===== src/rtl/moving_avg_mc.sv =====
// rtl/moving_avg_mc.sv - multi-channel moving-average filter with valid/ready handshake
// Per-channel shift window plus full-width running sum; registered sum or average output.
module moving_avg_mc #(
  parameter int CHANNELS   = 3,
  parameter int SAMPLE_W   = 2,
  parameter int LOG2_DEPTH = 2
) (
  input  logic                                       clk,
  input  logic                                       rst_n,
  input  logic                                       in_valid,
  output logic                                       in_ready,
  input  logic [CHANNELS*SAMPLE_W-1:0]               in_data,
  input  logic                                       mode,
  input  logic                                       clear,
  output logic                                       out_valid,
  input  logic                                       out_ready,
  output logic [CHANNELS*(SAMPLE_W+LOG2_DEPTH)-1:0]  out_data,
  output logic                                       out_full,
  output logic [LOG2_DEPTH:0]                        fill_count
);

  localparam int DEPTH = 1 << LOG2_DEPTH;
  localparam int OUT_W = SAMPLE_W + LOG2_DEPTH;
  localparam logic [LOG2_DEPTH:0] DEPTH_C = (LOG2_DEPTH+1)'(DEPTH);
  localparam logic [LOG2_DEPTH:0] ONE_C   = (LOG2_DEPTH+1)'(1);

  // Index 0 is the newest sample, DEPTH-1 the oldest.
  logic [SAMPLE_W-1:0]       win_q [CHANNELS][DEPTH];
  logic [SAMPLE_W-1:0]       win_d [CHANNELS][DEPTH];
  logic [OUT_W-1:0]          sum_q [CHANNELS];
  logic [OUT_W-1:0]          sum_d [CHANNELS];
  logic [CHANNELS*OUT_W-1:0] out_data_q, out_data_d;
  logic                      out_valid_q, out_valid_d;
  logic                      out_full_q, out_full_d;
  logic [LOG2_DEPTH:0]       fill_q, fill_d;
  logic [LOG2_DEPTH:0]       fill_next;
  logic                      accept;

  always_comb begin
    win_d       = win_q;
    sum_d       = sum_q;
    out_data_d  = out_data_q;
    out_valid_d = out_valid_q;
    out_full_d  = out_full_q;
    fill_d      = fill_q;
    in_ready    = ~clear & (~out_valid_q | out_ready);
    accept      = in_valid & in_ready;
    fill_next   = (fill_q == DEPTH_C) ? fill_q : fill_q + ONE_C;

    if (clear) begin
      for (int c = 0; c < CHANNELS; c++) begin
        for (int i = 0; i < DEPTH; i++) win_d[c][i] = '0;
        sum_d[c] = '0;
      end
      out_data_d  = '0;
      out_valid_d = 1'b0;
      out_full_d  = 1'b0;
      fill_d      = '0;
    end else if (accept) begin
      for (int c = 0; c < CHANNELS; c++) begin
        win_d[c][0] = in_data[c*SAMPLE_W +: SAMPLE_W];
        for (int i = 1; i < DEPTH; i++) win_d[c][i] = win_q[c][i-1];
        // Zero pre-fill makes add-new/subtract-oldest exact from the first accept.
        sum_d[c] = sum_q[c] + OUT_W'(in_data[c*SAMPLE_W +: SAMPLE_W])
                            - OUT_W'(win_q[c][DEPTH-1]);
        out_data_d[c*OUT_W +: OUT_W] = mode ? sum_d[c] : (sum_d[c] >> LOG2_DEPTH);
      end
      fill_d      = fill_next;
      out_full_d  = (fill_next == DEPTH_C);
      out_valid_d = 1'b1;
    end else if (out_valid_q & out_ready) begin
      out_valid_d = 1'b0;
    end
  end

  always_ff @(posedge clk or posedge rst_n) begin
    if (rst_n) begin
      for (int c = 0; c < CHANNELS; c++) begin
        for (int i = 0; i < DEPTH; i++) win_q[c][i] <= '0;
        sum_q[c] <= '0;
      end
      out_data_q  <= '0;
      out_valid_q <= 1'b0;
      out_full_q  <= 1'b0;
      fill_q      <= '0;
    end else begin
      win_q       <= win_d;
      sum_q       <= sum_d;
      out_data_q  <= out_data_d;
      out_valid_q <= out_valid_d;
      out_full_q  <= out_full_d;
      fill_q      <= fill_d;
    end
  end

  assign out_valid  = out_valid_q;
  assign out_data   = out_data_q;
  assign out_full   = out_full_q;
  assign fill_count = fill_q;

endmodule


===== config.mk =====
export PLATFORM = ihp-sg13g2
export DESIGN_NAME = moving_avg_mc
export DESIGN_NICKNAME = d
export VERILOG_FILES = /design/src/rtl/moving_avg_mc.sv
export SDC_FILE = /design/constraint.sdc
export NUM_CORES = 1
export LEC_CHECK = 0
export ABC_AREA = 1
export ABC_CLOCK_PERIOD_IN_PS = 1500
export BUFFER_PORTS_ARGS = -buffer_cell sg13g2_buf_2
export CAP_MARGIN = 0
export CORE_UTILIZATION = 35
export CTS_BUF_LIST = sg13g2_buf_16
export DETAILED_ROUTE_END_ITERATION = 8
export SYNTH_ARGS = -nofsm -noshare
export SYNTH_HDL_FRONTEND = slang
export SYNTH_SLANG_ARGS = --single-unit
export TNS_END_PERCENT = 1

===== constraint.sdc =====
create_clock -name clk -period 1.5 [get_ports clk]
set_input_delay 0.15 -clock clk [delete_from_list [all_inputs] [get_ports clk]]
set_output_delay 0.15 -clock clk [all_outputs]
set_load 0.005 [all_outputs]

* After elaboration in Yosys (flattened, before gate mapping) *
Index checks and enable logic that the tools add are counted.

storage, ports and cells
  flip-flop bits (word level) = 53
  output and inout port bits = 18

cells by class
  add/sub/neg operators = 7
  reduce and logical (&&, ||, !) cells = 2
  bitwise logic cells = 6
  muxes and demuxes = 17
  eq/ne operators = 2

operators by type and width
  cell                 count
  $mux 12              4
  $mux 24              2
  $add 4x2->4          3
  $mux 4               3
  $sub 4x2->4          3
  $mux 3               3
  $eq 3x3->1 const B   2
  $mux 1               5
  $add 3x1->3 const B  1
  $and 1x1->1          3
  $reduce_bool 3->1    1
  $not 1->1            2
  $reduce_bool 2->1    1
  $or 1x1->1           1

* Longest topological paths before layout *
Gate-level depths: netlist (run 1).

  word-level depth = 6
  depth in mapped cells = 12
  mapped depth without buffers = 12

* Worst setup path after synthesis (run 1) *
No wires, ideal clock.

  path kind = register to register
  from = register win_q[9] (netlist bit)
  to = register out_data_q[5], in the netlist out_data[5]
  clock period less this slack = 1060 ps
  setup time = 118 ps
  path buffers = 0
  stages on the path, launching flop included = 11
  path slack = 440 ps
  data arrival time = 943 ps
  required time = 1382 ps
  cells stage by stage = dfrbpq_1 xnor2_1 xnor2_1 nand2_2 a21oi_2 nor2_1 nor2_2 xor2_1 nand2_1 nand2b_2 nand2_2

on the way
  longest elaborated chain between the ends = 4

ends and longest elaborated chain
  element                 RTL line  text
  from (decl)             28        logic [SAMPLE_W-1:0] win_q [CHANNELS][DEPTH];
  from (signal assigned)  87        win_q <= win_d;
  $sub 4x2->4             65        - OUT_W'(win_q[c][DEPTH-1]);
  $mux 4                  66        out_data_d[c*OUT_W +: OUT_W] = mode ? sum_d[c] : (sum_d[c] >> LOG2_DEPTH);
  $mux 12                 59        end else if (accept) begin
  $mux 12                 50        if (clear) begin
  to (signal assigned)    89        out_data_q <= out_data_d;
  to (decl)               32        logic [CHANNELS*OUT_W-1:0] out_data_q, out_data_d;

No other way between the ends. The select of a mux whose other input is x is not followed.
A chain may end at the register's enable or synchronous reset.

* Worst setup path in the final report (run 1) *
  from = register win_q[1] (netlist bit)
  to = register out_data_q[11], in the netlist out_data[11]

The elaborated chain is that of the path after synthesis.

==> results.sh, run 1 <==
export IMPL_outcome="complete, no violations"
export IMPL_synth_area_um2=4760
export IMPL_fin_setup_tns_ns=0
export IMPL_max_freq_ghz=0.806
export IMPL_power_density_nw_per_um2=714
export IMPL_core_area_um2=13200
export IMPL_cts_path_max_buffers=2
export IMPL_yosysSeqAreaShare=0.546
export IMPL_min_period_over_period=0.827
export IMPL_std_cell_rows=30
export IMPL_clock_sinks=53
export IMPL_synth_warnings=1
export IMPL_slew_headroom=0.909
export IMPL_vdd_ir_drop_max_mv=9.03
export IMPL_cts_buffers=9
export IMPL_critPathMaxFanout=3
export IMPL_routedLengthmetal2_um=4120
export IMPL_dp_slack_ns=0.255
export IMPL_cts_resized=0
export IMPL_cts_tree="built"
export IMPL_wl_metal3_um=3730
export IMPL_antenna_found_initial=0
export IMPL_drv_fanout=0
export IMPL_setup_slack_ns=0.259
export IMPL_layout_min_cycle_time_ns=1.24
export IMPL_dpl_hpwl_um=6080
export IMPL_ys_types=21
export IMPL_diodes=0
export IMPL_synthCells=309
export IMPL_most_common_layout_cells="nand2_1, dfrbpq_1, o21ai_1"
export IMPL_whs_ns=0.143
export IMPL_drive_gt1_frac=0.162
export IMPL_path_clk_slew_ns=0.02
export IMPL_antenna_left=0
export IMPL_wl_per_cell_um=21.7
export IMPL_drc=0
export IMPL_rsz0062_at_grt="no"
export IMPL_portBuffers=29
export IMPL_cp_start_kind="register"
export IMPL_n_fill_cell=810
export IMPL_clock_latency_ns=0.16
export IMPL_initial_core_util=0.361
export IMPL_mostFrequentLayoutCell="nand2_1"
export IMPL_vias=2066
export IMPL_die_y_um=152
export IMPL_cp_arrival_ns=1.29
export IMPL_viasPerCell=5.68
export IMPL_endpoint_kind="register"
export IMPL_utilization=0.421
export IMPL_grt_usage=0.0484
export IMPL_grt_pass1_vias=2162
export IMPL_tightest_slew_ns=0.228
export IMPL_critPathKind="reg -> reg"
export IMPL_grt_pass1_wl_um=12900
export IMPL_slew_viol_final=0
export IMPL_nets=375
export IMPL_tapCellCount=0
export IMPL_cp_required_ns=1.54
export IMPL_htree_levels=3
export IMPL_syn2layout_area_growth_pct=16.6
export IMPL_drt_iter0_drc=125
export IMPL_gp_congestion=0.463
export IMPL_placedCellCount=352
export IMPL_final_cells=364
export IMPL_setup_viol=0
export IMPL_ys_seq_elements=53
export IMPL_dieArea_um2=23000
export IMPL_first_pass_iters=4
export IMPL_drv_cap=0
export IMPL_wl_metal4_um=44
export IMPL_cts_root_buf="buf_16"
export IMPL_io_pins=30
export IMPL_fin_skew_ns=0.00134
export IMPL_cts_setup_buffers=0
export IMPL_die_w_um=152
export IMPL_overflow=0
export IMPL_synth_avg_cell_area_um2=15.4
export IMPL_postCtsHoldBufs=0
export IMPL_grt_max_degree=9
export IMPL_total_leakage_power_nw=505
export IMPL_hold_class="in -> reg"
export IMPL_wirelength_um=7890
export IMPL_hold_violations=0
export IMPL_synthesis_nets=321
[worst paths after layout]
kind,start,end,slack (ns),cells after the start
setup / recovery,win_q[1]$_DFFE_PP0P_,out_data[11]$_DFFE_PP0P_,0.26,11
hold / removal,clear,out_valid$_DFFE_PP0P_,0.14,2
setup reg to reg,win_q[1]$_DFFE_PP0P_,out_data[11]$_DFFE_PP0P_,0.26,11
hold reg to reg,out_data[2]$_DFFE_PP0P_,out_data[2]$_DFFE_PP0P_,0.29,2
max in group asynchronous,rst_n,out_data[3]$_DFFE_PP0P_,0.78,4
min in group asynchronous,rst_n,win_q[13]$_DFFE_PP0P_,0.31,2
[cells by family (layout without fill, tap and decap cells)]
logic type                Yosys count  after routing  synth area share
DFF                                53             53             0.546
buffers and inverters              55            110            0.0694
AOI/OAI and AO/OA                  63             63             0.125
xor gates and xnor gates           21             21            0.0641
and+or+nand+nor                   117            117             0.196
[cells in the mapped netlist]
| cell | n | area (um^2) |
|---|---|---|
| buf_2 | 3 | 27.2 |
| o21ai_1 | 48 | 435 |
| a22oi_1 | 1 | 10.8 |
| xnor2_1 | 17 | 247 |
| nand2_2 | 7 | 76.2 |
| nand2b_2 | 1 | 14.5 |
| nand2b_1 | 6 | 54.4 |
| a21oi_1 | 10 | 90.7 |
| nand3_1 | 13 | 118 |
| a21o_1 | 1 | 12.7 |
| inv_2 | 4 | 29.0 |
| xor2_1 | 4 | 58.1 |
| nor2_2 | 2 | 21.8 |
| nor2b_1 | 3 | 27.2 |
| a21oi_2 | 3 | 43.5 |
| dfrbpq_1 | 53 | 2600 |
| inv_1 | 41 | 223 |
| buf_1 | 7 | 50.8 |
| nor3_1 | 1 | 9.07 |
| nand2_1 | 73 | 530 |
| nor2_1 | 11 | 79.8 |
[flip-flops by register name (all words and copies together), names as in the netlist]
name        flops
sum_q          12
out_valid       1
out_full        1
out_data       12
win_q          24
fill_count      3
[critical path, cell delays in order, from the launching register on]
cell      delay [ns]
dfrbpq_1        0.20
inv_2           0.05
nand2_2         0.04
nand3_1         0.11
nand2_1         0.09
nand2_2         0.07
a21oi_2         0.11
nand2b_1        0.11
nand3_1         0.11
nand2_1         0.08
nand3_1         0.10
nand2_1         0.05
[metrics by stage]
step                      cell area (um^2)  total power, mW
after global routing                  5550             4.11
final                                 5550             3.96
after CTS                             5550             3.99
after floorplan                       4760             2.53
after detailed placement              5120             2.70
after global placement                5120             2.69
[power breakdown]
part           switching [mW]  total, mW  internal (mW)
sequential             0.0671       2.19           2.12
clock                   0.401       1.28          0.877
combinational           0.284      0.493          0.209
total                   0.752       3.96           3.21
[cell type report]
cell class	instances	area, um^2	area share
clock inverters	3	16.3	0.00294
flip-flops and latches	53	2600	0.468
clock buffers	9	408	0.0736
inverters	45	252	0.0455
multi-input cells	201	1830	0.330
repair buffers	53	445	0.0801
[metal layers]
metal,part of all wire,track usage,up-vias
Metal4,0.0056,0,0
Metal2,0.52,0.117,927
Metal1,-,-,1121
Metal5,0,0,-
Metal3,0.47,0.0806,18
Power figures use the tool's default switching activity.
==> run 2, diff against run 1 <==
- ABC_CLOCK_PERIOD_IN_PS: 1500 -> 1050
- clock period: 1.5 -> 1.05 ns (I/O delays scaled with it)
==> run 2 against run 1 <==
  * The run now ends with negative setup slack unresolved
  * Register-to-register slack got worse by 0.33 ns
  * Sequential share of layout area fell by 2.8 points
  * Non-clock buffer count rose by 36
  * Critical path depth rose by 1
  * Sequential power rose by 42%
  * Worst setup slack got worse by 0.33 ns
  * Count of clock-buffer cells in the layout did not move
  * Highest routed layer unchanged
==> results.sh, run 2 (synthesis results as in run 1) <==
export IMPL_drv_cap=0
export IMPL_p_int_mw=4.64
export IMPL_outcome="complete, but fails checks"
export IMPL_utilization=0.449
export IMPL_cts_path_max_buffers=2
export IMPL_power_density_nw_per_um2=971
export IMPL_antenna_found_initial=0
export IMPL_drc=0
export IMPL_dpl_hpwl_um=6220
export IMPL_first_pass_iters=4
export IMPL_path_clk_slew_ns=0.02
export IMPL_drive_gt1_frac=0.220
export IMPL_rsz0062_at_grt="yes"
export IMPL_swShare=0.191
export IMPL_min_period_over_period=1.06
export IMPL_std_cell_rows=30
export IMPL_overflow=0
export IMPL_slew_headroom=0.914
export IMPL_max_freq_ghz=0.896
export IMPL_hold_class="in -> reg"
export IMPL_tapCellCount=0
export IMPL_htree_levels=3
export IMPL_violations="negative setup slack"
export IMPL_postCtsHoldBufs=0
export IMPL_cts_buffers=9
export IMPL_hold_violations=0
export IMPL_grt_usage=0.0499
export IMPL_portBuffers=29
export IMPL_slew_viol_final=0
export IMPL_gr_usage_metal3=0.0815
export IMPL_gr_max_usage_layer="Metal2"
export IMPL_critPathKind="reg -> reg"
export IMPL_syn2layout_area_growth_pct=24.3
export IMPL_ff2ff_path_depth=12
export IMPL_setup_slack_ns=-0.0659
export IMPL_wirelength_um=7920
export IMPL_wl_per_cell_um=19.8
export IMPL_vias=2143
export IMPL_min_path_cells=2
export IMPL_total_leakage_power_nw=483
export IMPL_antenna_left=0
export IMPL_dieArea_um2=23000
export IMPL_endpoint_kind="register"
export IMPL_clock_latency_ns=0.16
export IMPL_diodes=0
export IMPL_regMostFlops="win_q"
export IMPL_die_y_um=152
export IMPL_grt_pass1_wl_um=13300
export IMPL_grt_pass1_vias=2297
export IMPL_cts_tree="built"
export IMPL_grtUsagemetal4=0
export IMPL_core_area_um2=13200
export IMPL_grt_use_metal2=0.123
export IMPL_vdd_ir_drop_max_mv=10.4
export IMPL_cts_root_buf="buf_16"
export IMPL_initial_core_util=0.361
export IMPL_die_w_um=152
export IMPL_drv_fanout=0
export IMPL_io_pins=30
export IMPL_drt_iter0_drc=101
export IMPL_mostFrequentLayoutCell="nand2_1"
export IMPL_most_common_layout_cells="nand2_1, dfrbpq_1, o21ai_1"
export IMPL_power_frac_clock=0.319
export IMPL_viasPerCell=5.36
export IMPL_cp_required_ns=1.08
export IMPL_cp_arrival_ns=1.15
export IMPL_fin_skew_ns=0.00237
export IMPL_layout_min_cycle_time_ns=1.12
export IMPL_p_seq_frac=0.544
export IMPL_setup_viol=12
export IMPL_combPwrFrac=0.137
export IMPL_critPathMaxFanout=3
export IMPL_largest_register_ffs=24
export IMPL_switchingPower_mw=1.10
export IMPL_nets=411
export IMPL_final_cells=400
export IMPL_cp_start_kind="register"
export IMPL_clock_sinks=53
export IMPL_grt_max_degree=9
export IMPL_gp_congestion=0.484
export IMPL_placedCellCount=386
export IMPL_tightest_slew_ns=0.217
[run 2: cell count changes in the layout (fill, tap and decap cells not counted), sizes merged]
cell | previous run | this run
buf | 62 | 98
[run 2: per-stage QoR]
stage               hold WS [ns]  power [mW]  instance area (um^2)  setup WS, ns  setup TNS (ns)
finish                    0.0923        5.74                  5910       -0.0659          -0.522
CTS                       0.0822        5.77                  5870       -0.0650          -0.488
global route              0.0921        5.97                  5910        -0.191           -2.79
detailed placement         0.262        3.89                  5390       -0.0681          -0.522
global placement           0.262        3.87                  5390       -0.0266         -0.0988
floorplan                  0.161        3.61                  4760       -0.0104         -0.0104
[run 2: power groups by stage]
| stage | logic, mW | registers, mW | clock network [mW] |
|---|---|---|---|
| floorplan | 0.483 | 3.13 | 0 |
| global placement | 0.734 | 3.14 | 0 |
| detailed placement | 0.747 | 3.15 | 0 |
| CTS | 0.778 | 3.13 | 1.87 |
| global route | 0.893 | 3.14 | 1.93 |
| finish | 0.784 | 3.12 | 1.83 |
[run 2: area by class of cell]
cell class / count / area, um^2
Sequential cell: 53 / 2600
Multi-Input combinational cell: 201 / 1880
Fill cell: 820 / 7260
Clock buffer: 9 / 408
Timing Repair Buffer: 89 / 749
Clock inverter: 3 / 16.3
Inverter: 45 / 259
[run 2: what timing repair did]
action,in CTS,in global routing
setup buffers,2,0
pin swaps,5,6
gates resized for setup,11,13
endpoints found under the setup margin,17,41
gates cloned,0,0
[run 2: path summary, 6_finish.rpt]
kind                            slack (ns)                  start                      end
min in group asynchronous             0.30                  rst_n  out_data[7]$_DFFE_PP0P_
max in group asynchronous             0.53                  rst_n     win_q[8]$_DFFE_PP0P_
worst max register to register       -0.07   win_q[1]$_DFFE_PP0P_     sum_q[3]$_DFFE_PP0P_
worst min-delay path                  0.09                  clear    out_valid$_DFFE_PP0P_
worst min register to register        0.29  win_q[19]$_DFFE_PP0P_    win_q[17]$_DFFE_PP0P_
worst max-delay path                 -0.07   win_q[1]$_DFFE_PP0P_     sum_q[3]$_DFFE_PP0P_
[run 2: worst max-delay path: stages (launching register included)]
cell and delay (ns):
dfrbpq_2 0.20, inv_2 0.05, nand2_2 0.04, nand3_1 0.11, nand2_2 0.07, nand2_2 0.06, a21oi_2 0.09, a21oi_1 0.10
nand2_1 0.05, nand2_1 0.07, nand2_1 0.07, nand2_1 0.06, o21ai_1 0.04
[run 2: per-layer routing]
metal	vias up	wire length, um
Metal1	1192	-
Metal2	930	4090
Metal3	21	3710
Metal4	0	122
Metal5	-	0
==> run 3, diff against run 2 <==
==> constraint.sdc (replaced) <==
create_clock -name clk -period 1.05 [get_ports clk]
set_input_delay 0 -clock clk [delete_from_list [all_inputs] [get_ports clk]]
set_output_delay 0 -clock clk [all_outputs]
set_load 0.005 [all_outputs]
==> run 3 against run 2 <==
  * The run still ends with negative setup slack unresolved
  * Count of clock-buffer cells in the layout stayed put
  * Combinational power is 0.6% lower
  * Sequential cell count stayed put
  * Global-route usage about the same
  * Clock skew barely moved
  * Maximum frequency rose by 1.2%
  * Cell area decreased by 1.0%
  * Clock power about the same
  * Critical endpoint is now out_data[6]$_DFFE_PP0P_
  * Largest cell class unchanged
==> results.sh, run 3 (synthesis results as in run 1) <==
export IMPL_outcome="complete, but fails checks"
export IMPL_violations="negative setup slack"
export IMPL_finalPower_mw=5.73
export IMPL_p_int_mw=4.63
export IMPL_cts_root_buf="buf_16"
export IMPL_io_pins=30
export IMPL_wl_per_cell_um=20.4
export IMPL_rsz0062_at_grt="yes"
export IMPL_combPwrFrac=0.136
export IMPL_initial_core_util=0.361
export IMPL_cp_startpoint="win_q[9]$_DFFE_PP0P_"
export IMPL_viasPerCell=5.39
export IMPL_setup_slack_ns=-0.0530
export IMPL_hold_violations=0
export IMPL_switchingPower_mw=1.10
export IMPL_total_leakage_power_nw=485
export IMPL_p_seq_frac=0.545
export IMPL_overflow=0
export IMPL_grt_usage=0.0498
export IMPL_grt_pass1_wl_um=13300
export IMPL_grt_pass1_vias=2264
export IMPL_vias=2101
export IMPL_dp_slack_ns=-0.0582
export IMPL_diodes=0
export IMPL_syn2layout_area_growth_pct=23.0
export IMPL_most_common_layout_cells="nand2_1, dfrbpq_1, o21ai_1"
export IMPL_mostFrequentLayoutCell="nand2_1"
export IMPL_utilization=0.444
export IMPL_setup_viol=14
export IMPL_core_area_um2=13200
export IMPL_first_pass_iters=4
export IMPL_slew_viol_final=0
export IMPL_r2r_start="win_q[9]$_DFFE_PP0P_"
export IMPL_layout_min_cycle_time_ns=1.10
export IMPL_largest_register_ffs=24
export IMPL_whs_ns=0.0141
export IMPL_drv_cap=0
export IMPL_dpl_hpwl_um=6090
export IMPL_std_cell_rows=30
export IMPL_clock_latency_ns=0.16
export IMPL_path_clk_slew_ns=0.02
export IMPL_dieArea_um2=23000
export IMPL_cts_tree="built"
export IMPL_power_density_nw_per_um2=980
export IMPL_cp_arrival_ns=1.14
export IMPL_clock_sinks=53
export IMPL_portBuffers=29
export IMPL_min_from="in_valid"
export IMPL_antenna_found_initial=0
export IMPL_fin_setup_tns_ns=-0.311
export IMPL_drv_fanout=0
export IMPL_tapCellCount=0
export IMPL_cp_start_kind="register"
export IMPL_slew_headroom=0.909
export IMPL_cts_path_max_buffers=2
export IMPL_endpoint_kind="register"
export IMPL_grt_max_degree=9
export IMPL_critPathMaxFanout=2
export IMPL_swShare=0.192
export IMPL_nets=401
export IMPL_n_fill_cell=826
export IMPL_fin_skew_ns=0.00210
export IMPL_min_period_over_period=1.05
export IMPL_vdd_ir_drop_max_mv=12.9
export IMPL_drt_iter0_drc=112
export IMPL_critPathKind="reg -> reg"
export IMPL_die_y_um=152
export IMPL_tightest_slew_ns=0.227
export IMPL_drc=0
export IMPL_cp_required_ns=1.08
export IMPL_power_frac_clock=0.319
export IMPL_max_freq_ghz=0.907
export IMPL_die_w_um=152
export IMPL_wirelength_um=7940
export IMPL_drive_gt1_frac=0.218
export IMPL_htree_levels=3
export IMPL_gp_congestion=0.487
export IMPL_hold_class="in -> reg"
export IMPL_regMostFlops="win_q"
export IMPL_antenna_left=0
export IMPL_cts_buffers=9
[run 3: per-stage QoR]
| stage | instances | instance area (um^2) |
|---|---|---|
| 6_report | 390 | 5850 |
| 3_5_place_dp | 376 | 5320 |
| 5_1_grt | 390 | 5850 |
| 2_1_floorplan | 309 | 4760 |
| 4_1_cts | 389 | 5790 |
| 3_3_place_gp | 376 | 5320 |
[run 3: what timing repair did]
action / in CTS / in global routing
pin swaps: 4 / 5
setup buffers: 0 / 1
endpoints found under the setup margin: 22 / 36
hold endpoints to repair: 1 / 0
hold buffers: 1 / 0
gates resized for setup: 9 / 16
[run 3: final cells by class]
class                           count  area (um^2)  share of cell area
Inverter                           45          263              0.0450
Clock buffer                        9          408              0.0698
Sequential cell                    53         2600               0.445
Timing Repair Buffer               79          682               0.117
Multi-Input combinational cell    201         1880               0.321
Clock inverter                      3         16.3             0.00279
[run 3: power by group through the flow]
| stage | logic, mW | registers [mW] | clock network [mW] |
|---|---|---|---|
| floorplan | 0.483 | 3.13 | 0 |
| global placement | 0.740 | 3.14 | 0 |
| global route | 0.880 | 3.15 | 1.94 |
| finish | 0.779 | 3.13 | 1.83 |
| detailed placement | 0.750 | 3.15 | 0 |
| CTS | 0.765 | 3.13 | 1.86 |
[run 3: critical path, cell delays in order, from the launching register on]
cell	delay (ns)
dfrbpq_2	0.18
xnor2_1	0.11
xnor2_1	0.13
nor2_1	0.11
a21oi_2	0.05
buf_1	0.08
xnor2_1	0.10
nand2b_1	0.12
o21ai_1	0.09
[run 3: path summary, 6_finish.rpt]
check | cells past startpoint | to | slack [ns]
setup / recovery | 8 | out_data[6]$_DFFE_PP0P_ | -0.05
hold / removal | 3 | out_valid$_DFFE_PP0P_ | 0.01
setup reg to reg | 8 | out_data[6]$_DFFE_PP0P_ | -0.05
hold reg to reg | 2 | out_data[10]$_DFFE_PP0P_ | 0.28
max in group asynchronous | 4 | sum_q[9]$_DFFE_PP0P_ | 0.58
min in group asynchronous | 2 | sum_q[4]$_DFFE_PP0P_ | 0.09
[run 3: per-layer routing]
| layer | track usage | up-vias | wire, um |
|---|---|---|---|
| Metal1 | - | 1173 | - |
| Metal5 | 0 | - | 0 |
| Metal2 | 0.122 | 919 | 4230 |
| Metal4 | 0 | 0 | 39 |
| Metal3 | 0.0817 | 9 | 3680 |
